File: src/rtl/countdown_arbiter.sv
// countdown_arbiter: shares one seconds countdown timer among N_REQ requesters.
// Requests are latched, granted round-robin without preemption, and the timeout returns to the owner as o_done.
module countdown_arbiter #(
  parameter int N_REQ  = 3,
  parameter int TIME_W = 4
) (
  input  logic                    clk,
  input  logic                    rst_n,
  input  logic [N_REQ-1:0]        i_req,
  input  logic [N_REQ*TIME_W-1:0] i_req_sec,
  input  logic [N_REQ-1:0]        i_cancel,
  input  logic                    i_pause,
  input  logic                    i_timer_timeout,
  input  logic [TIME_W-1:0]       i_timer_val,
  output logic                    o_timer_start,
  output logic                    o_timer_en,
  output logic [TIME_W-1:0]       o_timer_sw,
  output logic [N_REQ-1:0]        o_grant,
  output logic [N_REQ-1:0]        o_done,
  output logic [N_REQ-1:0]        o_aborted,
  output logic                    o_busy,
  output logic [TIME_W-1:0]       o_owner_val
);

  localparam int PTR_W = (N_REQ > 1) ? $clog2(N_REQ) : 1;

  typedef enum logic [1:0] {
    IDLE = 2'd0,
    LOAD = 2'd1,
    RUN  = 2'd2,
    DONE = 2'd3
  } state_t;

  state_t              state;
  state_t              state_nxt;
  logic [N_REQ-1:0]    pending;
  logic [N_REQ-1:0]    pending_nxt;
  logic [TIME_W-1:0]   sec_q [N_REQ];
  logic [PTR_W-1:0]    rr_ptr;
  logic [PTR_W-1:0]    rr_ptr_nxt;
  logic [N_REQ-1:0]    grant_nxt;
  logic [N_REQ-1:0]    grant_clr;
  logic [N_REQ-1:0]    aborted_nxt;
  logic [N_REQ-1:0]    eligible;
  logic [TIME_W-1:0]   sw_nxt;
  logic [PTR_W-1:0]    winner_idx;
  logic                winner_vld;
  logic [PTR_W:0]      cand;
  logic                owner_cancel;

  // The job is owned from LOAD through RUN; a cancel in DONE is too late to abort it.
  assign owner_cancel = ((state == LOAD) || (state == RUN)) && (|(i_cancel & o_grant));

  // A requester cancelled this cycle is not a grant candidate, even if it re-requests.
  assign eligible = pending & ~i_cancel;

  always_comb begin
    winner_vld = 1'b0;
    winner_idx = '0;
    cand       = '0;
    for (int i = 0; i < N_REQ; i++) begin
      cand = {1'b0, rr_ptr} + (PTR_W+1)'(i);
      if (cand >= (PTR_W+1)'(N_REQ)) cand = cand - (PTR_W+1)'(N_REQ);
      if (!winner_vld && eligible[cand[PTR_W-1:0]]) begin
        winner_vld = 1'b1;
        winner_idx = cand[PTR_W-1:0];
      end
    end
  end

  always_comb begin
    state_nxt  = state;
    grant_nxt  = o_grant;
    grant_clr  = '0;
    sw_nxt     = o_timer_sw;
    rr_ptr_nxt = rr_ptr;
    case (state)
      IDLE: begin
        if (winner_vld) begin
          state_nxt             = LOAD;
          grant_nxt             = '0;
          grant_nxt[winner_idx] = 1'b1;
          grant_clr             = grant_nxt;
          sw_nxt                = sec_q[winner_idx];
          rr_ptr_nxt            = (winner_idx == PTR_W'(N_REQ - 1)) ? '0 : winner_idx + PTR_W'(1);
        end
      end
      LOAD: begin
        if (owner_cancel) begin
          state_nxt = IDLE;
          grant_nxt = '0;
        end else if (o_timer_sw == '0) begin
          state_nxt = DONE;
        end else begin
          state_nxt = RUN;
        end
      end
      RUN: begin
        // Cancel beats a coincident timeout: the owner asked to abandon the job.
        if (owner_cancel) begin
          state_nxt = IDLE;
          grant_nxt = '0;
        end else if (i_timer_timeout) begin
          state_nxt = DONE;
        end
      end
      DONE: begin
        state_nxt = IDLE;
        grant_nxt = '0;
      end
      default: begin
        state_nxt = IDLE;
        grant_nxt = '0;
      end
    endcase
  end

  // A new request always re-arms, so it is applied after the grant and cancel clears.
  assign pending_nxt = (pending & ~grant_clr & ~i_cancel) | i_req;
  assign aborted_nxt = i_cancel & (pending | (owner_cancel ? o_grant : '0));

  always_ff @(posedge clk or negedge rst_n) begin
    if (!rst_n) begin
      state      <= IDLE;
      pending    <= '0;
      rr_ptr     <= '0;
      o_grant    <= '0;
      o_timer_sw <= '0;
      o_aborted  <= '0;
      for (int k = 0; k < N_REQ; k++) sec_q[k] <= '0;
    end else begin
      state      <= state_nxt;
      pending    <= pending_nxt;
      rr_ptr     <= rr_ptr_nxt;
      o_grant    <= grant_nxt;
      o_timer_sw <= sw_nxt;
      o_aborted  <= aborted_nxt;
      for (int k = 0; k < N_REQ; k++) begin
        if (i_req[k]) sec_q[k] <= i_req_sec[k*TIME_W +: TIME_W];
      end
    end
  end

  assign o_timer_start = (state == LOAD);
  assign o_timer_en    = (state == RUN) && !i_pause;
  assign o_done        = (state == DONE) ? o_grant : '0;
  assign o_busy        = (state != IDLE);
  assign o_owner_val   = ((state == RUN) || (state == DONE)) ? i_timer_val : '0;

endmodule

File: config.mk
export PLATFORM = asap7
export DESIGN_NAME = countdown_arbiter
export DESIGN_NICKNAME = d
export VERILOG_FILES = /design/src/rtl/countdown_arbiter.sv
export SDC_FILE = /design/constraint.sdc
export NUM_CORES = 1
export LEC_CHECK = 0
export BUFFER_PORTS_ARGS = -buffer_cell BUFx3_ASAP7_75t_R
export CAP_MARGIN = 20
export CELL_PAD_IN_SITES_DETAIL_PLACEMENT = 1
export CELL_PAD_IN_SITES_GLOBAL_PLACEMENT = 1
export CORE_AREA = 2.5 2.5 9.9 10.1
export CORNER = WC
export DETAILED_ROUTE_END_ITERATION = 16
export DIE_AREA = 0 0 12.4 12.6
export PLACE_DENSITY_LB_ADDON = 0.1
export SLEW_MARGIN = 5
export SYNTH_ARGS = -nofsm -noshare
export SYNTH_HDL_FRONTEND = slang
export SYNTH_SLANG_ARGS = --single-unit
File: constraint.sdc
# times in ps, capacitances in fF
create_clock -name clk -period 524 [get_ports clk]
set_input_delay 0 -clock clk [delete_from_list [all_inputs] [get_ports clk]]
set_output_delay 0 -clock clk [all_outputs]
set_load 2 [all_outputs]
== After elaboration in Yosys (flattened, before gate mapping) ==
Index checks and enable logic that the tools add are counted.
Storage, ports and cells
  register bits after elaboration: 29
  ROM bits: 0
  logic and storage cells: 94
  memories kept: 0
  bits in latches: 0
  bits of input ports: 26
  RAM bits: 0
  output and inout port bits: 20
Operators by class
  shifts and indexed selects: 0
  mux-type cells: 35
  add/subtract/negate cells: 6
  order comparisons: 9
  equal/unequal tests: 7
  reductions and logical operators: 18
  multipliers: 0
  bitwise gates (word level): 10
  div/mod/pow operators: 0
Operators by type and width (count)
  $mux W2: 11
  $mux W3: 6
  $and A3 B3 Y3: 5
  $lt A2 B3 Y1 const B: 4
  $mux W4: 3
  $pmux W3 S3: 1
  $bmux W4 S2: 1
  $mux W1: 8
  $pmux W2 S4: 1
  $bmux W1 S2: 3
  $eq A2 B2 Y1 const B: 3
  $ge A3 B2 Y1 const B: 2
  $not A3 Y3: 2
  $or A3 B3 Y3: 2
  $reduce_and A2 Y1: 3
  $sub A2 B2 Y2 const B: 3
  $logic_and A1 B1 Y1: 5
  $logic_not A4 Y1: 1
  $add A2 B1 Y3 const B: 1
  $add A2 B2 Y3 const B: 1
  $ge A3 B3 Y1 const B: 1
  $logic_not A1 Y1: 3
  $ne A3 B3 Y1 const B: 1
  $not A2 Y3: 1
  other kinds (12): 13

== Depth between registers and ports, before layout ==
Gate-level depths: netlist of the first run.
  depth in word-level cells: 21
  depth in mapped cells: 6

== Worst setup path after synthesis of the first run ==
No wires, ideal clock.
  kind: register to register
  from: register pending[0]
  to: register o_grant[0]
  slack: 116.8 ps
  buffers on the path: 1
  required time: 489.3 ps
  stages on the path, launching flop included: 7
  arrival: 372.5 ps
  period minus slack after synthesis: 407.2 ps
  cells stage by stage: DFFASRHQNx1 > OR2x2 > OA211x2 > OR2x2 > BUFx6f > AOI21x1 > AO22x2
On the way
  longest elaborated chain between the ends: 16
  elaborated cells on any way between the ends: 26
  those cells by class: order compare: 2; eq/ne: 1; mux: 16; bitwise: 1; reduce/logical: 6
RTL lines
  from (decl): RTL line 36  | logic [N_REQ-1:0] pending;
  from (signal assigned): RTL line 133  | pending <= pending_nxt;
  $and A3 B3 Y3 (*): RTL line 55  | assign eligible = pending & ~i_cancel;
  $bmux W1 S2: RTL line 64  | if (!winner_vld && eligible[cand[PTR_W-1:0]]) begin
  $mux W1 (not written as such): RTL line 64
  $mux W1: RTL line 64
  $logic_not A1 Y1: RTL line 64
  $logic_and A1 B1 Y1: RTL line 64
  $mux W1: RTL line 64
  $logic_not A1 Y1: RTL line 64
  $logic_and A1 B1 Y1: RTL line 64
  $mux W2: RTL line 64
  $lt A2 B3 Y1 (not written as such) or $ge A2 B1 Y1 (tied branches): RTL line 82  | grant_nxt[winner_idx] = 1'b1;
  $logic_and A1 B1 Y1 (not written as such): RTL line 82
  $mux W1 (not written as such): RTL line 82
  $demux W1 S2: RTL line 82
  $mux W3: RTL line 79  | if (winner_vld) begin
  $pmux W3 S3: RTL line 77  | case (state)
  to (signal assigned): RTL line 135  | o_grant <= grant_nxt;
  to (decl): RTL line 18  | output logic [N_REQ-1:0] o_grant,
Mark *: on every way between the ends. The rest lies on a longest branch, timed or not. The select of a mux whose other input is x is not followed.
A chain may end at the register's enable or synchronous reset.

== Final worst setup path of the first run ==
Ends and elaborated chain as after synthesis.

==> out/qor.txt, run 1 <==
startpoint types -> flip-flop
Worst Path Buf+Inv -> 0
core area -> 53.54 sq um
Die Ht -> 12.60 um
Mean Syn Cell Area -> 0.1496 sq um
Synth top cells by count -> DFFASRHQNx1, INVx1, NOR2x1, AO21x1, AND2x2
Max-slew headroom -> 38.51%
Min-Delay Path Class -> input port to flip-flop
crit-path cells -> OR2x2, OA211x2, OR2x2, AOI21x1, AO22x2
fraction of layout cells with a size suffix above 1 -> 47.65%
critical path's top delay family -> compound AO/OA/AOI/OAI gates
Port Buffers -> 45
post-route ant nets -> 0
TritonCTS Buffers -> 5
share of the synthesized area in the top cell type -> 49.31%
status -> completed
Clock transition at path regs -> 46 ps
I/O Pins -> 46
number of vias per cell -> 5.843
vias in the first global route -> 1953
CTS tree -> done
average wire per standard cell -> 1.976 um
Primary FF master, synth -> DFFASRHQNx1
PD cells -> 6370 nW/um^2
total die area -> 156.2 sq um
grt M3 use -> 10.69%
all-layer global routing usage -> 5.136%
Post-Synthesis Cell Area -> 22.29 sq um
global route total overflow -> 0
Yosys reg bits -> 29
width of the die -> 12.40 um
CTS resizes -> 0
post-synth cell types -> 25
top-count cell post-synth -> DFFASRHQNx1
global routing's busiest layer -> M3
Synth-to-Final Area Change -> 47.68%
Initial DRC Count -> 83
num rows -> 27
CP max-delay cell -> DFFASRHQNx1
# clock sinks -> 29
DRC -> 0
Setup TNS Final -> 0 ps
Initial Util -> 41.64%
via count -> 1934
Setup Skew -> 7.357 ps
GR Util M4 -> 2.657%
top cells by area, synth -> DFFASRHQNx1, NOR2x1, AO21x1
CTS Root Cell -> BUFx2
Setup Viol. Count Final -> 0
async set or reset register ratio after synthesis -> 100.0%
Lkg Pwr -> 319.2 nW
Critical Path Most Common Cell -> OR2x2
nets@finish -> 302
Tcrit/Tclk final -> 81.31%
Worst EP required -> 571 ps
Design Power -> 0.2097 mW
Worst Path Arrival -> 473 ps
final hold vios -> 0
sequential cell area fraction in the yosys report -> 49.31%
CTS Buffer Depth -> 2
critical path type -> flip-flop to flip-flop
Crit path largest cell delay -> 122 ps
maximum clock rate -> 2347 MHz
RSZ-0062 raised after global routing -> no
Placed Cells -> 269
minimum clock period -> 426.0 ps
GP Congestion -> 0.5237
synth warn -> 1
Max Cap Viol -> 0
Pre-Repair DR Iteration Count -> 3
drt total wl -> 654 um
# diodes -> 0
Worst Tran Pin Value -> 196.8 ps
first-pass GRT wire length -> 1019 um
VDD IR-drop max -> 0.001464 V
Synth area leader -> DFFASRHQNx1
CP Max Fanout -> 6
H-tree depth -> 2
dpl hpwl -> 461.6 um
crit path capture type -> flip-flop
# fillers -> 439
GR Util M2 -> 8.973%
Setup Fix Bufs, Post-CTS -> 0
largest net degree at the start of global routing -> 30
max-slew violation count -> 0
non-filler instance count after layout -> 331
Gate Count Post-Synth -> 149
Clock Latency Late Sink -> 76 ps
## cells by family after synthesis
logic type	count (synthesis)	share of synthesized area, %
AO/OA/AOI/OAI	42	22.24
XOR/XNOR	1	0.7194
flip-flops	29	49.31
AND/OR/NAND/NOR	51	20.73
other	1	0.1962
buffers and inverters	25	6.802
## what timing repair did
item | in CTS | in global routing
endpoints found under the hold margin | 49 | 1
endpoints found under the setup margin | 0 | 0
hold buffers | 53 | 1
## path summary, 6_finish.rpt
path | from | to | slack [ps] | cells after the start
worst max register to register | pending[0]$_DFF_PN0_ | o_grant[0]$_DFFE_PN0P_ | 98 | 5
min in group asynchronous | rst_n | o_grant[1]$_DFFE_PN0P_ | 19 | 4
worst max-delay path | pending[0]$_DFF_PN0_ | o_grant[0]$_DFFE_PN0P_ | 98 | 5
worst min-delay path | i_cancel[0] | o_aborted[0]$_DFF_PN0_ | 7 | 4
worst min register to register | rr_ptr[0]$_DFFE_PN0P_ | rr_ptr[0]$_DFFE_PN0P_ | 87 | 1
max in group asynchronous | rst_n | o_grant[0]$_DFFE_PN0P_ | 454 | 4
## tightest hold or removal path: stages
cell	delay, ps
BUFx2	23
BUFx3	27
BUFx2	32
AND2x2	31
## per-layer routing
| metal | up-vias | wire (um) |
|---|---|---|
| M1 | 731 | - |
| M2 | 1044 | 207 |
| M3 | 123 | 329 |
| M4 | 36 | 68 |
| M5 | 0 | 49 |
| M6 | 0 | 0 |
| M7 | - | 0 |
## sequential cells by signal (all words and copies together), names as in the netlist
name,flops
o_aborted,3
o_timer_sw,4
sec_q,12
pending,3
state,2
o_grant,3
rr_ptr,2
## cell usage in the layout (no fill, tap or decap)
cell	netlist	final
AND2x2	15	15
AND3x1	1	1
AND4x1	7	7
AO211x2	1	1
AO21x1	16	16
AO22x1	1	1
AO22x2	1	1
AO32x1	7	7
AOI21x1	3	3
AOI221x1	4	4
BUFx2	4	60
BUFx3	0	45
BUFx8	0	1
DFFASRHQNx1	29	29
INVx1	18	18
INVx3	0	1
NAND2x1	3	3
NAND2x2	1	1
NOR2x1	18	18
OA211x2	1	1
OA21x2	1	1
OAI21x1	6	6
OAI22x1	1	1
OR2x2	4	4
OR3x1	2	2
TIEHIx1	1	29
XNOR2x2	1	1
## power by group
part           switching (mW)  leakage [nW]  total (mW)  internal (mW)
registers              0.0163          69.7      0.0782         0.0618
logic                  0.0498           239      0.0989         0.0488
clock network          0.0180          10.0      0.0327         0.0147
## stage by stage
step / util [%] / setup slack [ps] / hold slack, ps / cell area (sq um)
2_1_floorplan: - / 116.8 / -28.25 / 23.52
3_5_place_dp: 52.86 / 110.2 / 27.16 / 28.30
3_3_place_gp: 52.86 / 117.4 / 26.32 / 28.30
6_report: 61.49 / 97.96 / 7.150 / 32.92
4_1_cts: 61.36 / 100.5 / 3.319 / 32.85
5_1_grt: 61.49 / 88.98 / 3.454 / 32.92
## area by class of cell
class | instances | area [sq um] | share of cell area (%)
Timing Repair Buffer | 99 | 7.873 | 23.91
Tie cell | 29 | 1.268 | 3.853
Inverter | 18 | 0.7873 | 2.391
Tap cell | 54 | 1.575 | 4.783
Clock buffer | 7 | 0.6124 | 1.860
Sequential cell | 29 | 10.99 | 33.39
Clock inverter | 1 | 0.07290 | 0.2214
Multi-Input combinational cell | 94 | 9.739 | 29.58
No activity file was read; power rests on OpenSTA's default activity.
==> run 2: changes to the inputs <==
ABC_AREA = 1   (was default)
CORE_AREA = 2.5 2.5 10.6 10.8   (was 2.5 2.5 9.9 10.1)
DIE_AREA = 0 0 13.1 13.3   (was 0 0 12.4 12.6)
clock period = 440 ps   (was 524 ps; I/O delays follow)
==> run 2 against run 1 <==
The run now ends with negative setup slack unresolved; critical path depth is 5 higher; global-route usage up 0.061 points; critical endpoint is now o_timer_sw[1]$_DFFE_PN0P_; total power rose by 97%; sequential share of layout area down 6.8 points; final cell count increased by 29%; routed wire length is 9.8% higher; count of clock-buffer cells in the layout unchanged; utilization up 1.9 points; non-clock buffer count rose by 35; highest routed layer unchanged; first-iteration DRC count fell by 64%; largest cell class is now multi-input combinational cells.
==> out/qor.txt, run 2 <==
failing checks -> negative setup slack
top-count cell post-synth -> INVx1
Reg2Reg Launch Point -> rr_ptr[0]$_DFFE_PN0P_
drt total wl -> 718 um
Post-Synthesis Cell Area -> 26.92 sq um
global route total overflow -> 0
CTS tree -> done
most frequent cells in the layout -> BUFx2, BUFx3, INVx1
Pre-Repair DR Iteration Count -> 3
max-slew violation count -> 0
core area -> 65.17 sq um
total die area -> 174.2 sq um
number of vias per cell -> 5.378
RSZ-0062 raised after global routing -> yes
net switching power -> 0.1825 mW
most common cell after layout, fill and taps aside -> BUFx2
Clock Latency Late Sink -> 75 ps
width of the die -> 13.10 um
nets@finish -> 391
Placed Cells -> 359
crit-path cells -> XOR2x2, NOR2x2, INVx3, NAND2x2, NOR2x2, NAND2x1, OAI21x1, BUFx3, AOI21x1, AOI21x1
CP Max Fanout -> 4
PD cells -> 10030 nW/um^2
CP max-delay cell -> DFFASRHQNx1
Synth-to-Final Area Change -> 53.41%
final hold vios -> 0
crit path capture type -> flip-flop
all-layer global routing usage -> 5.198%
Min-Delay Path Class -> input port to flip-flop
Combinational Power Share -> 69.4%
VDD IR-drop max -> 0.002505 V
I/O Pins -> 46
Worst Tran Pin Value -> 199.8 ps
share of the synthesized area in the top cell type -> 40.85%
Synth area leader -> DFFASRHQNx1
largest registers -> sec_q: 12 flops, o_timer_sw: 4 flops
async set or reset register ratio after synthesis -> 100.0%
Synth top cells by count -> INVx1, NOR2x1, DFFASRHQNx1, NAND2x1, AO21x1
R2R depth -> 10
first-pass GRT wire length -> 1157 um
dpl hpwl -> 529.8 um
DRC -> 0
maximum clock rate -> 2149 MHz
Clock transition at path regs -> 43 ps
R2R Path End -> o_timer_sw[1]$_DFFE_PN0P_
Worst EP required -> 488 ps
Worst R2R Setup Slack -> -25 ps
Tcrit/Tclk final -> 105.7%
average wire per standard cell -> 1.685 um
CTS Buffer Depth -> 2
worst hold endpoint -> o_aborted[2]$_DFF_PN0_
startpoint types -> flip-flop
Setup Viol. Count Final -> 12
hold path cells -> 5
Final Worst Setup Slack -> -25.27 ps
post-synth cell types -> 30
via count -> 2291
GP Congestion -> 0.5312
Worst Path Arrival -> 513 ps
Design Power -> 0.4140 mW
Max-slew headroom -> 37.56%
min-delay src -> i_cancel[2]
Yosys reg bits -> 29
pre-CTS setup slack -> -27.95 ps
Clk pwr share -> 9.3%
critical path type -> flip-flop to flip-flop
Setup Skew -> 7.760 ps
minimum clock period -> 465.3 ps
H-tree depth -> 2
CTS Root Cell -> BUFx2
Gate Count Post-Synth -> 203
Int Pwr -> 0.2311 mW
Initial Util -> 41.30%
non-filler instance count after layout -> 426
sequential cell area fraction in the yosys report -> 40.85%
status -> finished with violations
Max Cap Viol -> 0
Sw Share -> 44.07%
Primary FF master, synth -> DFFASRHQNx1
Flop pwr share -> 21.2%
num rows -> 30
top cells by area, synth -> DFFASRHQNx1, NOR2x1, AOI21x1
Port Buffers -> 45
# clock sinks -> 29
post-route ant nets -> 0
TritonCTS Buffers -> 5
Lkg Pwr -> 435.7 nW
# diodes -> 0
max reg flops -> 12
Worst Path Buf+Inv -> 2
critical path's top delay family -> flip-flops
Initial DRC Count -> 30
vias in the first global route -> 2366
Mean Syn Cell Area -> 0.1326 sq um
fraction of layout cells with a size suffix above 1 -> 48.63%
Die Ht -> 13.30 um
Crit path largest cell delay -> 116 ps
synth warn -> 1
largest net degree at the start of global routing -> 30
Most flops, register -> sec_q
[run 2: changes by cell type after synthesis, sizes merged, moves of 3 or more]
cell,previous run,this run
AND2,15,11
AND3,1,4
AND4,7,0
AO32,7,1
AOI21,3,14
AOI221,4,0
INV,18,37
NAND2,4,19
NOR2,18,35
NOR3,0,5
OAI21,6,10
OR4,0,3
[run 2: power by group through the flow]
stage               Clock (mW)  Combinational (mW)  Sequential (mW)
floorplan                    0               0.185           0.0875
detailed placement           0               0.250           0.0894
global placement             0               0.247           0.0893
global route            0.0412               0.303           0.0893
CTS                     0.0396               0.277           0.0879
finish                  0.0387               0.287           0.0879
[run 2: logic make-up (layout without fill, tap and decap cells)]
kind of cell | Yosys count | count (layout) | synth area share (%)
compound gates | 45 | 45 | 18.20
fa+ha+maj | 1 | 1 | 0.4875
other cells | 1 | 29 | 0.1625
simple gates | 82 | 82 | 31.04
flops | 29 | 29 | 40.85
xor+xnor | 1 | 1 | 0.5959
buf+inv | 44 | 179 | 8.667
[run 2: area by class of cell]
type / count / area (sq um)
fill: 550 / 23.88
multi-input combinational: 129 / 14.07
sequential: 29 / 10.99
timing repair buffer: 134 / 10.77
inverter: 37 / 1.750
tap: 60 / 1.750
tie: 29 / 1.268
clock buffer: 7 / 0.6124
clock inverter: 1 / 0.07290
[run 2: worst max-delay path by stage]
| stage | from | end | slack, ps | cells past startpoint |
|---|---|---|---|---|
| 6_report | rr_ptr[0]$_DFFE_PN0P_ | o_timer_sw[1]$_DFFE_PN0P_ | -25 | 10 |
| 5_1_grt | rr_ptr[0]$_DFFE_PN0P_ | o_grant[0]$_DFFE_PN0P_ | -40 | 10 |
| 4_1_cts | rr_ptr[0]$_DFFE_PN0P_ | o_grant[0]$_DFFE_PN0P_ | -28 | 10 |
| 3_5_place_dp | rr_ptr[0]$_DFFE_PN0P_ | o_timer_sw[3]$_DFFE_PN0P_ | -28 | 10 |
| 3_3_place_gp | rr_ptr[0]$_DFFE_PN0P_ | o_timer_sw[3]$_DFFE_PN0P_ | -25 | 10 |
| 2_1_floorplan | rr_ptr[1]$_DFFE_PN0P_ | pending[0]$_DFF_PN0_ | -33 | 9 |
[run 2: per-layer routing]
layer	vias up	GRT usage, %	routed length, um
M7	-	0	0
M6	0	0	0
M5	0	1.469	23
M4	26	2.512	71
M3	95	11.06	365
M2	1240	10.12	258
M1	930	-	-
[run 2: repair_timing]
item,CTS,global route
hold buffers,52,1
setup endpoints to repair,12,12
gates resized for setup,12,9
endpoints found under the hold margin,48,2
setup buffers,6,1
pin swaps,20,17
[run 2: per-stage QoR]
stage / TNS, ps / hold WS, ps / utilization [%] / area, sq um
floorplan: -257.4 / -28.25 / - / 28.21
global placement: -165.2 / 26.66 / 54.52 / 35.53
detailed placement: -231.4 / 28.17 / 54.52 / 35.53
CTS: -245.3 / 0.7389 / 62.53 / 40.75
global route: -404.2 / 1.328 / 63.36 / 41.29
finish: -223.7 / 5.067 / 63.36 / 41.29
[run 2: worst register-to-register path: stages (launching register included)]
cell         delay [ps]
DFFASRHQNx1         116
XOR2x2               78
NOR2x2               26
INVx3                16
NAND2x2              17
NOR2x2               24
NAND2x1              18
OAI21x1              53
BUFx3                54
AOI21x1              19
AOI21x1              19
==> run 3: changes to the inputs <==
CORE_AREA = 2.5 2.5 12.1 12.3   (was 2.5 2.5 10.6 10.8)
DIE_AREA = 0 0 14.6 14.8   (was 0 0 13.1 13.3)
==> run 3 against run 2 <==
Critical path type unchanged; the flow still finishes with violations (negative setup slack); via count down 6.4%; largest power group unchanged; critical endpoint is now o_timer_sw[2]$_DFFE_PN0P_; highest routed layer unchanged; final cell count up 1.6%; largest cell class unchanged; cell area down 1.2%.
==> out/qor.txt, run 3 (synthesis results as in run 2) <==
status -> finished with violations
failing checks -> negative setup slack
Worst R2R Setup Slack -> -30 ps
hold path cells -> 5
Worst path depth -> 9
routed wl M3 -> 331 um
non-filler instance count after layout -> 433
WL M4 -> 49 um
DRC -> 0
Port Buffers -> 45
max reg flops -> 12
Reg2Reg Launch Point -> rr_ptr[0]$_DFFE_PN0P_
RSZ-0062 raised after global routing -> yes
Worst EP required -> 489 ps
# clock sinks -> 29
worst hold endpoint -> o_aborted[2]$_DFF_PN0_
total die area -> 216.1 sq um
nets@finish -> 388
H-tree depth -> 2
most frequent cells in the layout -> BUFx2, BUFx3, INVx1, NOR2x1
crit path capture type -> flip-flop
drt total wl -> 687 um
crit-path cells -> XOR2x2, NOR2x1, OAI21x1, NOR2x2, NAND2x1, NAND2x1, BUFx6f, AND2x2, AOI21x1
Tcrit/Tclk final -> 106.8%
Initial DRC Count -> 34
critical path type -> flip-flop to flip-flop
Clk pwr share -> 9.9%
critical path's top delay family -> simple AND/OR/NAND/NOR gates
final hold vios -> 0
vias in the first global route -> 2219
DRT M2 WL -> 286 um
Clock Latency Late Sink -> 75 ps
Crit path largest cell delay -> 120 ps
Worst Path Buf+Inv -> 1
minimum clock period -> 469.8 ps
Int Pwr -> 0.2201 mW
Die Ht -> 14.80 um
via count -> 2145
CTS Root Cell -> BUFx2
max-slew violation count -> 0
number of vias per cell -> 4.954
global route total overflow -> 0
first-pass GRT wire length -> 1103 um
fraction of layout cells with a size suffix above 1 -> 46.28%
largest registers -> sec_q: 12 flops, o_timer_sw: 4 flops
Setup Skew -> 6.763 ps
Clock transition at path regs -> 45 ps
Flop pwr share -> 22.2%
CP max-delay cell -> DFFASRHQNx1
CTS tree -> done
maximum clock rate -> 2128 MHz
average wire per standard cell -> 1.587 um
GP Congestion -> 0.5595
min-delay src -> i_cancel[2]
num rows -> 35
R2R Path End -> o_timer_sw[2]$_DFFE_PN0P_
Setup Viol. Count Final -> 12
I/O Pins -> 46
VDD IR-drop max -> 0.002095 V
PD cells -> 9660 nW/um^2
Sw Share -> 44.02%
Synth-to-Final Area Change -> 51.52%
Placed Area -> 35.90 sq um
Initial Util -> 29.80%
# diodes -> 0
CP startpoint -> rr_ptr[0]$_DFFE_PN0P_
width of the die -> 14.60 um
dpl hpwl -> 539.1 um
Max Cap Viol -> 0
Final Worst Setup Slack -> -29.84 ps
Worst Tran Pin Value -> 196.1 ps
Lkg Pwr -> 422.0 nW
net switching power -> 0.1734 mW
largest net degree at the start of global routing -> 30
CP Max Fanout -> 8
post-route ant nets -> 0
Min-Delay Path Class -> input port to flip-flop
Most flops, register -> sec_q
Pre-Repair DR Iteration Count -> 4
Critical Path Most Common Cell -> NAND2x1
Design Power -> 0.3939 mW
Combinational Power Share -> 67.8%
most common cell after layout, fill and taps aside -> BUFx2
CTS Buffer Depth -> 2
startpoint types -> flip-flop
post-route cell area -> 40.78 sq um
Worst Path Arrival -> 518 ps
Placed Cells -> 369
R2R depth -> 9
pre-CTS setup slack -> -38.88 ps
all-layer global routing usage -> 4.037%
core area -> 90.32 sq um
Max-slew headroom -> 38.72%
TritonCTS Buffers -> 5
[run 3: how the worst max path moves through the flow]
stage | endpoint | slack (ps)
floorplan | pending[0]$_DFF_PN0_ | -33
global placement | o_timer_sw[3]$_DFFE_PN0P_ | -35
detailed placement | o_timer_sw[3]$_DFFE_PN0P_ | -39
CTS | o_timer_sw[2]$_DFFE_PN0P_ | -31
global route | o_timer_sw[2]$_DFFE_PN0P_ | -49
finish | o_timer_sw[2]$_DFFE_PN0P_ | -30
[run 3: final cells by class]
| class | instances | area (sq um) |
|---|---|---|
| Fill cell | 643 | 49.54 |
| Tap cell | 70 | 2.041 |
| Clock buffer | 7 | 0.6124 |
| Multi-Input combinational cell | 129 | 13.66 |
| Tie cell | 29 | 1.268 |
| Inverter | 37 | 1.720 |
| Timing Repair Buffer | 131 | 10.41 |
| Sequential cell | 29 | 10.99 |
| Clock inverter | 1 | 0.07290 |
[run 3: repair_timing]
item | 4_1_cts | 5_1_grt
setup buffers | 2 | 2
endpoints found under the hold margin | 48 | 0
pin swaps | 5 | 0
hold buffers | 52 | 0
setup endpoints to repair | 12 | 12
gates resized for setup | 4 | 0
[run 3: stage by stage]
step / utilization (%) / hold WS [ps] / setup TNS [ps]
after floorplan: - / -28.25 / -257.4
after global placement: 39.74 / 27.78 / -252.0
after detailed placement: 39.74 / 28.49 / -291.6
after CTS: 44.97 / 1.002 / -271.8
after global routing: 45.15 / 0.1439 / -512.9
final: 45.15 / 4.047 / -284.0
[run 3: routing by layer]
metal  vias up  GRT usage (%)  share of wire, %
M1         924              -                 -
M2        1136          8.594                42
M3          66          8.024                48
M4          19          1.885               7.1
M5           0          1.096               2.8
M6           0              0                 0
M7           -              0                 0
[run 3: power by group through the flow]
stage | clock network, mW | registers [mW] | logic [mW]
2_1_floorplan | 0 | 0.0875 | 0.185
3_3_place_gp | 0 | 0.0894 | 0.253
3_5_place_dp | 0 | 0.0892 | 0.254
4_1_cts | 0.0407 | 0.0879 | 0.266
5_1_grt | 0.0421 | 0.0890 | 0.284
6_report | 0.0391 | 0.0876 | 0.267
[run 3: worst register-to-register path: cells and delay by family, from the launching register on]
kind	cells	stage delay [ps]
AND/OR/NAND/NOR	5	150
flip-flops	1	120
XOR/XNOR	1	79
AO/OA/AOI/OAI	2	51
buffers and inverters	1	44
